**src/rtl/uart_rx.sv**
```systemverilog
// uart_rx: 8N1 serial receiver. Samples the synchronised line at mid-bit
// using a BAUD_DIV cycle bit timer and emits one-cycle valid/error strobes.
module uart_rx #(
    parameter int unsigned BAUD_DIV = 87
) (
    input  logic       fpga_clk,
    input  logic       rst_n,
    input  logic       RxD,
    output logic [7:0] rx_data,
    output logic       rx_valid,
    output logic       frame_err,
    output logic       rx_busy
);

    localparam int unsigned CW = $clog2(BAUD_DIV);
    localparam logic [CW-1:0] HALF_LAST = CW'(BAUD_DIV / 2 - 1);
    localparam logic [CW-1:0] BIT_LAST  = CW'(BAUD_DIV - 1);

    typedef enum logic [2:0] {
        S_IDLE,
        S_START,
        S_DATA,
        S_STOP,
        S_BREAK
    } state_t;

    state_t        state;
    state_t        next_state;
    logic [1:0]    sync_q;
    logic          rxs;
    logic [CW-1:0] cnt;
    logic [2:0]    bit_idx;
    logic [7:0]    shift_q;
    logic          cnt_clr;
    logic          shift_en;
    logic          load_data;
    logic          set_err;

    assign rxs = sync_q[1];

    // Two-flop synchroniser; resets to the idle (high) line level.
    always_ff @(posedge fpga_clk or negedge rst_n) begin
        if (!rst_n) begin
            sync_q <= '1;
        end else begin
            sync_q <= {sync_q[0], RxD};
        end
    end

    // State register.
    always_ff @(posedge fpga_clk or negedge rst_n) begin
        if (!rst_n) begin
            state <= S_IDLE;
        end else begin
            state <= next_state;
        end
    end

    // Next-state decode and per-cycle datapath controls.
    always_comb begin
        next_state = state;
        cnt_clr    = 1'b0;
        shift_en   = 1'b0;
        load_data  = 1'b0;
        set_err    = 1'b0;
        case (state)
            S_IDLE: begin
                if (!rxs) begin
                    next_state = S_START;
                    cnt_clr    = 1'b1;
                end
            end
            S_START: begin
                if (cnt == HALF_LAST) begin
                    cnt_clr    = 1'b1;
                    next_state = rxs ? S_IDLE : S_DATA;
                end
            end
            S_DATA: begin
                if (cnt == BIT_LAST) begin
                    cnt_clr  = 1'b1;
                    shift_en = 1'b1;
                    if (bit_idx == 3'd7) begin
                        next_state = S_STOP;
                    end
                end
            end
            S_STOP: begin
                if (cnt == BIT_LAST) begin
                    cnt_clr = 1'b1;
                    if (rxs) begin
                        load_data  = 1'b1;
                        next_state = S_IDLE;
                    end else begin
                        set_err    = 1'b1;
                        next_state = S_BREAK;
                    end
                end
            end
            S_BREAK: begin
                if (rxs) begin
                    next_state = S_IDLE;
                end
            end
            default: begin
                next_state = S_IDLE;
            end
        endcase
    end

    // Bit timer, bit index and LSB-first shift register.
    always_ff @(posedge fpga_clk or negedge rst_n) begin
        if (!rst_n) begin
            cnt     <= '0;
            bit_idx <= '0;
            shift_q <= '0;
        end else begin
            cnt <= cnt_clr ? '0 : cnt + CW'(1);
            if (state == S_START) begin
                bit_idx <= '0;
            end else if (shift_en) begin
                bit_idx <= bit_idx + 3'd1;
            end
            if (shift_en) begin
                shift_q <= {rxs, shift_q[7:1]};
            end
        end
    end

    // Registered outputs: strobes follow the stop sample by one cycle.
    always_ff @(posedge fpga_clk or negedge rst_n) begin
        if (!rst_n) begin
            rx_data   <= '0;
            rx_valid  <= 1'b0;
            frame_err <= 1'b0;
            rx_busy   <= 1'b0;
        end else begin
            rx_valid  <= load_data;
            frame_err <= set_err;
            rx_busy   <= (next_state != S_IDLE);
            if (load_data) begin
                rx_data <= shift_q;
            end
        end
    end

endmodule
```
**config.mk**
```make
export PLATFORM = ihp-sg13g2
export DESIGN_NAME = uart_rx
export DESIGN_NICKNAME = d
export VERILOG_FILES = /design/src/rtl/uart_rx.sv
export SDC_FILE = /design/constraint.sdc
export NUM_CORES = 1
export LEC_CHECK = 0
export BUFFER_PORTS_ARGS = -buffer_cell sg13g2_buf_2
export CORE_ASPECT_RATIO = 0.75
export CORE_UTILIZATION = 50
export DETAILED_ROUTE_END_ITERATION = 6
export MAX_ROUTING_LAYER = Metal4
export PLACE_DENSITY = 0.72
export SYNTH_ARGS = -nofsm -noshare
export SYNTH_HDL_FRONTEND = slang
export SYNTH_SLANG_ARGS = --single-unit
```
**constraint.sdc**
```tcl
create_clock -name fpga_clk -period 1.88 [get_ports fpga_clk]
set_clock_uncertainty 0.05 [all_clocks]
set_input_delay 0 -clock fpga_clk [delete_from_list [all_inputs] [get_ports fpga_clk]]
set_output_delay 0 -clock fpga_clk [all_outputs]
set_load 0.01 [all_outputs]
```
==> impl_metrics.ini, run 1 <==
[global_routing]
first_global_vias = 1026
grt_max_degree = 9
grt_antenna_before_repair = 0
global_route.overflow_total = 0
first_pass_grt_wire_length_mm = 6.10
overall_routing_resource_usage_pct = 6.79

[clocking]
cts.reportedPaths.clkPinSlew_ps = 40
clockBufferDepth = 2
clockRootBuffer = sg13g2_buf_4
cts-buffers-inserted = 9
cts.sinks = 34
tritoncts = done
worstSkewPairLatency_ps = 220
cts.htree.levels = 3

[timing]
setup_viol_count_final = 0
final-hold-violation-count = 0
fanout_violations = 0
setup_ws_ps = 461
report.final.slew_viol_count = 0
rsz0062_at_grt = no
fin_tns_setup_ps = 0
finalCriticalPeriod_ps = 1420
slew_headroom_pct = 83.6
fin_crit_sh_pct = 75.5
clock.fmax_ghz = 0.705
worst_pin_slew_ps = 410

[final_layout]
nNetsFinal = 153
most-common-layout-cells = 34 x sg13g2_dfrbpq_1, 19 x sg13g2_mux2_1, 14 x sg13g2_inv_1
synthToLayoutAreaGrowth_pct = 12.0
post_route_cells_drive_above_1_share_pct = 18.2
antenna-diode-count = 0
most_common_library_cell_in_the_layout_ignoring_fill_and_taps = sg13g2_dfrbpq_1
nFillCells = 263
final_instance_count_without_filler_cells = 154

[die]
die_boundary_width_um = 120
floorplan.initialDensity_pct = 52.9
tapCellCount = 0
rows = 16
io_pins = 14
placeableCoreArea_um2 = 5080
die_area_um2 = 11800
fp.dieH_um = 98.5

[detailed_routing]
route.detailed.vias_per_inst = 6.19
drt_iter0_markers = 42
postRouteAntennaNets = 0
dr.pass1.iters = 4
routed_wire_length_per_instance_um = 23.4
detailroute.via_count = 954
drc_errors = 0
wirelength_mm = 3.61

[logic_synthesis]
synth_cells = 121
synth_top_area_share_pct = 62.0
synth_area_um2 = 2690
ys.flop_type = sg13g2_dfrbpq_1
synth.ff_latch_count = 34
syn_nets = 124
netlist.top_cell.by_area = sg13g2_dfrbpq_1
synth-warning-count = 1
ys_seq_area_share_pct = 62.0
netlist-cell-type-count = 27
synth.top_cells.by_area = sg13g2_dfrbpq_1 62%, sg13g2_mux2_1 13%, sg13g2_and2_1 3.0%, sg13g2_xnor2_1 2.2%, sg13g2_nand4_1 2.0%
postSynthAreaPerCell_um2 = 22.2

[worst_setup_path]
worst_r2r_endpoint = rx_data[7]
worstSetupPathType = reg2reg
ff2ff_path_depth = 5
crit_path_start_kind = flop
ff_to_ff_start = cnt[2]
peak_fanout_along_the_critical_path = 7
cp.required_ps = 1940
setup.worst_path.end_class = flop
arrival_ps = 1470
setup.reg_to_reg.worst_slack_ps = 460

[worst_hold_path]
worst_hold_path.num_cells = 0
hp-start = sync_q[0]
classification_of_the_worst_slack_hold_path = reg2reg
hold-path-endpoint = sync_q[1]

[pwr]
sequential_group_share_of_total_power_pct = 66.9
net-switching-power_uw = 353
switching_share_pct = 20.0
power_frac_clock_pct = 19.7
cellPowerDensity_nw_per_um2 = 586
leakagePower_nw = 146
power.share.combinational_pct = 13.4
vdd.ir_drop.worst_v = 0.00663
internal-power_mw = 1.41

[placement]
pre_cts_slack_ps = 475
detailedPlacementHpwl_mm = 2.64
place.detailed.instances = 137
port_buf_inserts = 13
place.gp.congestion = 0.558

[outcome]
outcome = finished, final reports clean

[flow_run]
max_cap_viol_count = 0
[worst max-delay path: stages, from the launching register on]
cell and delay (ps):
sg13g2_dfrbpq_1 240, sg13g2_nor2b_2 170, sg13g2_nand4_1 170, sg13g2_nor3_1 220
sg13g2_buf_1 250, sg13g2_mux2_1 200
[state kept, by name, summed over array words and instances (netlist names)]
register and count:
sync_q 2, rx_valid 1, bit_idx 3, state 3
shift_q 8, rx_busy 1, frame_err 1, cnt 7
rx_data 8
[logic make-up after synthesis]
kind of cell	after synthesis	share of synthesized area, %
AO/OA/AOI/OAI	6	2.29
XOR/XNOR	6	3.24
buffers and inverters	10	2.70
AND/OR/NAND/NOR	46	16.9
multiplexers	19	12.8
flip-flops	34	62.0
[area by class of cell]
| type | instances | area (um2) | area share (%) |
|---|---|---|---|
| flip-flops and latches | 34 | 1670 | 55.4 |
| multi-input cells | 77 | 949 | 31.5 |
| repair buffers | 20 | 187 | 6.21 |
| clock buffers | 9 | 131 | 4.34 |
| inverters | 8 | 43.5 | 1.45 |
| clock inverters | 6 | 32.7 | 1.09 |
[synth_stat cells (2+ instances only)]
cell / instances
sg13g2_a21oi_1: 3
sg13g2_and2_1: 9
sg13g2_buf_4: 2
sg13g2_dfrbpq_1: 34
sg13g2_inv_1: 8
sg13g2_mux2_1: 19
sg13g2_nand2_1: 3
sg13g2_nand2b_1: 2
sg13g2_nand3_1: 5
sg13g2_nand3b_1: 2
sg13g2_nand4_1: 5
sg13g2_nor2_1: 4
sg13g2_nor2_2: 2
sg13g2_nor2b_1: 2
sg13g2_nor3_1: 3
sg13g2_nor4_1: 3
sg13g2_xnor2_1: 4
sg13g2_xor2_1: 2
[how the worst max path moves through the flow]
stage | start | end | slack, ps | depth (start not counted)
after floorplan | state[1] | rx_data[0] | 790 | 5
after global placement | state[1] | rx_data[7] | 520 | 5
after detailed placement | state[1] | rx_data[4] | 470 | 5
after CTS | state[1] | rx_data[4] | 450 | 5
after global routing | state[1] | rx_data[5] | 290 | 5
final | cnt[2] | rx_data[7] | 460 | 5
[per-stage QoR]
stage	cell area, um2	util [%]	total power, mW	hold slack [ps]
floorplan	2690	-	1.36	0.838
global placement	2810	55.4	1.41	58.3
detailed placement	2810	55.4	1.42	60.4
CTS	3010	59.2	1.78	149
global route	3010	59.2	1.85	158
finish	3010	59.2	1.76	146
[what timing repair did]
item,CTS,global route
hold buffers,2,0
setup buffers,0,0
resized for setup,0,0
endpoints found under the hold margin,5,0
[power groups by stage]
stage / clock network [mW] / registers, mW / logic (mW)
after floorplan: 0 / 1.17 / 0.182
after global placement: 0 / 1.19 / 0.225
after detailed placement: 0 / 1.19 / 0.230
after CTS: 0.360 / 1.18 / 0.236
after global routing: 0.391 / 1.19 / 0.264
final: 0.347 / 1.18 / 0.236
[routing by layer]
| metal | routed length [um] | share of wire [%] | up-vias | global-route usage (%) |
|---|---|---|---|---|
| Metal1 | - | - | 511 | - |
| Metal2 | 1890 | 52 | 435 | 12.2 |
| Metal3 | 1690 | 47 | 8 | 7.80 |
| Metal4 | 28 | 0.78 | 0 | 0 |
| Metal5 | 0 | 0 | - | - |
No activity file was read; power rests on OpenSTA's default activity.
==> run 2: changes to the inputs <==
--- a/config.mk
+++ b/config.mk
@@ -5,12 +5,13 @@
 export SDC_FILE = /design/constraint.sdc
 export NUM_CORES = 1
 export LEC_CHECK = 0
+export ABC_AREA = 1
 export BUFFER_PORTS_ARGS = -buffer_cell sg13g2_buf_2
 export CORE_ASPECT_RATIO = 0.75
 export CORE_UTILIZATION = 50
 export DETAILED_ROUTE_END_ITERATION = 6
 export MAX_ROUTING_LAYER = Metal4
-export PLACE_DENSITY = 0.72
+export PLACE_DENSITY = 0.71
 export SYNTH_ARGS = -nofsm -noshare
 export SYNTH_HDL_FRONTEND = slang
 export SYNTH_SLANG_ARGS = --single-unit
==> constraint.sdc (replaced) <==
create_clock -name fpga_clk -period 1.5 [get_ports fpga_clk]
set_clock_uncertainty 0.05 [all_clocks]
set_input_delay 0 -clock fpga_clk [delete_from_list [all_inputs] [get_ports fpga_clk]]
set_output_delay 0 -clock fpga_clk [all_outputs]
set_load 0.01 [all_outputs]
==> impl_metrics.ini, run 2 <==
[outcome]
outcome = finished, final reports clean

[logic_synthesis]
synth_area_um2 = 2770
netlist.top_cell.by_area = sg13g2_dfrbpq_1
synth_top_cells_by_count = 34 x sg13g2_dfrbpq_1, 34 x sg13g2_nand2_1, 22 x sg13g2_inv_1, 15 x sg13g2_o21ai_1
syn_nets = 168
ys.flop_type = sg13g2_dfrbpq_1
netlist-cell-type-count = 23
synth.top_cells.by_area = sg13g2_dfrbpq_1 60%, sg13g2_nand2_1 8.9%, sg13g2_o21ai_1 4.9%, sg13g2_inv_1 4.3%, sg13g2_nand3_1 4.3%
synth_cells = 165
ys_seq_area_share_pct = 60.0
postSynthAreaPerCell_um2 = 16.8
synth.ff_latch_count = 34
synth-warning-count = 1
synth_top_area_share_pct = 60.0

[die]
die_boundary_width_um = 121
placeableCoreArea_um2 = 5170
die_area_um2 = 12000
io_pins = 14
rows = 16
tapCellCount = 0
fp.dieH_um = 99.5
floorplan.initialDensity_pct = 53.7

[clocking]
cts.repair_timing.setup_buffer_count = 0
post_cts_resize_count = 0
cts.reportedPaths.clkPinSlew_ps = 40
cts-buffers-inserted = 9
cts_hold_repair.buffers = 2
cts.htree.levels = 3
clockRootBuffer = sg13g2_buf_4
tritoncts = done
worstSkewPairLatency_ps = 220
clockBufferDepth = 2
cts.sinks = 34

[worst_setup_path]
setup.reg_to_reg.worst_slack_ps = 260
setup.worst_path.end_class = flop
cp.required_ps = 1530
arrival_ps = 1280
ff2ff_path_depth = 8
worst_r2r_endpoint = shift_q[1]
ff_to_ff_start = cnt[0]
peak_fanout_along_the_critical_path = 8
worstSetupPathType = reg2reg
crit_path_start_kind = flop

[global_routing]
grt_max_degree = 9
first_pass_grt_wire_length_mm = 6.60
first_global_vias = 1158
overall_routing_resource_usage_pct = 7.31
global_route.overflow_total = 0
grt_antenna_before_repair = 0

[final_layout]
most-common-layout-cells = 34 x sg13g2_nand2_1, 34 x sg13g2_dfrbpq_1, 28 x sg13g2_inv_1
synthToLayoutAreaGrowth_pct = 11.2
top_regs = rx_data x8, shift_q x8, cnt x7
post_route_cells_drive_above_1_share_pct = 16.0
final_instance_count_without_filler_cells = 200
final_cell_area_um2 = 3080
antenna-diode-count = 0
nNetsFinal = 199
nFillCells = 292

[detailed_routing]
drt_iter0_markers = 36
wirelength_mm = 3.92
routed_wire_length_per_instance_um = 19.6
dr.pass1.iters = 4
drc_errors = 0
route.detailed.vias_per_inst = 5.54
detailroute.via_count = 1108
postRouteAntennaNets = 0

[placement]
port_buf_inserts = 13
detailedPlacementHpwl_mm = 2.84
pre_cts_slack_ps = 275
place.detailed.instances = 183
place.gp.congestion = 0.554
placed_cell_area_um2 = 2890

[timing]
setup_viol_count_final = 0
rsz0062_at_grt = no
report.final.slew_viol_count = 0
slew_headroom_pct = 88.1
clock.fmax_ghz = 0.806
setup_ws_ps = 259
fin_crit_sh_pct = 82.8
final-hold-violation-count = 0
fin_tns_setup_ps = 0
fanout_violations = 0
finalCriticalPeriod_ps = 1240
worst_pin_slew_ps = 299

[pwr]
vdd.ir_drop.worst_v = 0.00483
leakagePower_nw = 140
p_total_mw = 2.21
cellPowerDensity_nw_per_um2 = 717

[worst_hold_path]
hold-path-endpoint = sync_q[1]
hp-start = sync_q[0]
classification_of_the_worst_slack_hold_path = reg2reg
worst_hold_path.num_cells = 0

[flow_run]
max_cap_viol_count = 0
-- run 2: logic make-up after synthesis --
family / share of synthesized area (%)
flip-flops: 60.0
XOR/XNOR: 1.57
buffers and inverters: 7.59
AO/OA/AOI/OAI: 6.34
AND/OR/NAND/NOR: 24.5
-- run 2: worst max-delay path by stage --
stage,startpoint,to,slack [ps],depth (start not counted)
after floorplan,cnt[0],bit_idx[0],490,8
after global placement,cnt[0],shift_q[0],320,8
after detailed placement,cnt[0],shift_q[1],280,8
after CTS,cnt[0],shift_q[1],260,8
after global routing,cnt[0],shift_q[1],80,8
final,cnt[0],shift_q[1],260,8
-- run 2: through the flow --
step	hold WS, ps	utilization, %
4_1_cts	146	59.7
6_report	145	59.7
3_3_place_gp	57.8	55.9
2_1_floorplan	0.838	-
5_1_grt	150	59.7
3_5_place_dp	59.4	55.9
-- run 2: final cells by class --
class,count,area [um2],share of cell area [%]
Clock buffer,9,131,4.24
Clock inverter,6,32.7,1.06
Inverter,24,142,4.59
Multi-Input combinational cell,103,898,29.1
Sequential cell,34,1670,54.0
Timing Repair Buffer,24,216,7.00
-- run 2: critical path: stages (launching register included) --
cell and delay (ps):
sg13g2_dfrbpq_1 250, sg13g2_inv_4 40, sg13g2_nand2_2 60, sg13g2_nor2_2 90, sg13g2_nand3_1 140, sg13g2_nor2_2 150
sg13g2_buf_1 190, sg13g2_nand2_1 80, sg13g2_o21ai_1 50
-- run 2: power by group --
part           switching (mW)  internal, mW
combinational           0.189         0.116
clock                   0.209         0.231
sequential             0.0811          1.38
-- run 2: routing by layer --
layer,track usage [%],routed length (um)
Metal5,-,0
Metal4,0,84
Metal2,13.3,2130
Metal3,8.34,1700
==> run 3: changes to the inputs <==
--- a/config.mk
+++ b/config.mk
@@ -5,13 +5,13 @@
 export SDC_FILE = /design/constraint.sdc
 export NUM_CORES = 1
 export LEC_CHECK = 0
-export ABC_AREA = 1
+export ABC_AREA = 0
 export BUFFER_PORTS_ARGS = -buffer_cell sg13g2_buf_2
 export CORE_ASPECT_RATIO = 0.75
 export CORE_UTILIZATION = 50
 export DETAILED_ROUTE_END_ITERATION = 6
 export MAX_ROUTING_LAYER = Metal4
-export PLACE_DENSITY = 0.71
+export PLACE_DENSITY = 0.72
 export SYNTH_ARGS = -nofsm -noshare
 export SYNTH_HDL_FRONTEND = slang
 export SYNTH_SLANG_ARGS = --single-unit
==> constraint.sdc (replaced) <==
create_clock -name fpga_clk -period 1.24 [get_ports fpga_clk]
set_clock_uncertainty 0.05 [all_clocks]
set_input_delay 0 -clock fpga_clk [delete_from_list [all_inputs] [get_ports fpga_clk]]
set_output_delay 0 -clock fpga_clk [all_outputs]
set_load 0.01 [all_outputs]
==> impl_metrics.ini, run 3 (synthesis results as in run 1) <==
[worst_setup_path]
path_delay_family = simple AND/OR/NAND/NOR gates
arrival_ps = 1230
timing.critical_path.slowest_stage_cell = sg13g2_dfrbpq_2
worstPathCellList = and2_2 -> nand4_1 -> nor3_2 -> buf_4 -> mux2_1
peak_fanout_along_the_critical_path = 7
worstSetupPathType = reg2reg
setup.worst_path.end_class = flop
cpPeakStageDelay_ps = 220
cp.required_ps = 1290
crit_path_start_kind = flop
critical_path_buffer_and_inverter_count = 1

[final_layout]
final_cell_area_um2 = 3100
antenna-diode-count = 0
post_route_cells_drive_above_1_share_pct = 18.8
most_common_library_cell_in_the_layout_ignoring_fill_and_taps = sg13g2_dfrbpq_1
most-common-layout-cells = 33 x sg13g2_dfrbpq_1, 19 x sg13g2_mux2_1, 15 x sg13g2_buf_1
synthToLayoutAreaGrowth_pct = 15.5
final_instance_count_without_filler_cells = 165
top_regs = rx_data x8, shift_q x8, cnt x7
postLayoutCoreUtil_pct = 61.1
nNetsFinal = 164

[timing]
final-hold-violation-count = 0
hold_ws_ps = 144
clock.fmax_ghz = 0.844
fanout_violations = 0
finalCriticalPeriod_ps = 1190
worst_pin_slew_ps = 225
report.final.slew_viol_count = 0
slew_headroom_pct = 91.0
fin_crit_sh_pct = 95.6
setup_viol_count_final = 0

[pwr]
leakagePower_nw = 140
vdd.ir_drop.worst_v = 0.00517
power.share.combinational_pct = 16.4
net-switching-power_uw = 562
p_total_mw = 2.73
power_frac_clock_pct = 19.4
sequential_group_share_of_total_power_pct = 64.3
switching_share_pct = 20.6
internal-power_mw = 2.17
cellPowerDensity_nw_per_um2 = 879

[clocking]
cts-buffers-inserted = 9
tritoncts = done
cts.sinks = 34
clockBufferDepth = 2
worstSkewPairLatency_ps = 210
clockRootBuffer = sg13g2_buf_4
cts.htree.levels = 3
cts.reportedPaths.clkPinSlew_ps = 40

[placement]
detailedPlacementHpwl_mm = 2.76
placed_cell_area_um2 = 2880
place.detailed.instances = 147
place.gp.congestion = 0.604
port_buf_inserts = 13

[flow_run]
max_cap_viol_count = 0

[worst_hold_path]
classification_of_the_worst_slack_hold_path = reg2reg

[detailed_routing]
postRouteAntennaNets = 0
routed_wire_length_per_instance_um = 23.4
detailroute.via_count = 1015
drt_iter0_markers = 69
drc_errors = 0
route.detailed.vias_per_inst = 6.15
wirelength_mm = 3.86
dr.pass1.iters = 4

[die]
placeableCoreArea_um2 = 5080
die_area_um2 = 11800
io_pins = 14
fp.dieH_um = 98.5
tapCellCount = 0
die_boundary_width_um = 120
rows = 16
floorplan.initialDensity_pct = 52.9

[global_routing]
first_pass_grt_wire_length_mm = 6.34
overall_routing_resource_usage_pct = 7.01
first_global_vias = 1077
grt_antenna_before_repair = 0
global_route.overflow_total = 0
grt_max_degree = 9

[outcome]
outcome = finished, final reports clean
run 3: timing repair:
item / CTS / global route
hold buffers: 2 / 0
pin swaps: 0 / 1
setup endpoints to repair: 7 / 8
endpoints found under the hold margin: 5 / 0
cloned: 0 / 0
resized for setup: 1 / 3
setup buffers: 0 / 1
run 3: layout make-up:
type | count | area [um2]
clock buffers | 9 | 131
clock inverters | 6 | 32.7
fillers | 262 | 1980
inverters | 8 | 43.5
multi-input cells | 77 | 956
flip-flops and latches | 34 | 1670
repair buffers | 31 | 274
run 3: worst paths after layout:
path	from	end	slack [ps]	cells past startpoint
min reg2reg	sync_q[0]	sync_q[1]	140	0
max reg2reg	cnt[4]	rx_data[1]	50	5
max	cnt[4]	rx_data[1]	50	5
min	sync_q[0]	sync_q[1]	140	0
min in group asynchronous	rst_n	cnt[4]	340	2
max in group asynchronous	rst_n	rx_valid	500	3
run 3: metrics by stage:
step | setup slack [ps] | setup TNS, ps
2_1_floorplan | 153 | 0
3_3_place_gp | 60.2 | 0
3_5_place_dp | -39.7 | -249
4_1_cts | 16.8 | 0
5_1_grt | -29.9 | -177
6_report | 54.6 | 0
run 3: routing by layer:
layer	GRT usage (%)	vias up	wire length (um)
Metal5	-	-	0
Metal4	0.289	0	201
Metal3	8.04	35	1740
Metal2	12.3	448	1920
Metal1	-	532	-
run 3: power groups by stage:
| stage | sequential, mW | clock, mW | combinational, mW |
|---|---|---|---|
| detailed placement | 1.77 | 0 | 0.434 |
| floorplan | 1.78 | 0 | 0.276 |
| finish | 1.75 | 0.529 | 0.447 |
| global placement | 1.76 | 0 | 0.421 |
| global route | 1.76 | 0.598 | 0.495 |
| CTS | 1.75 | 0.544 | 0.442 |
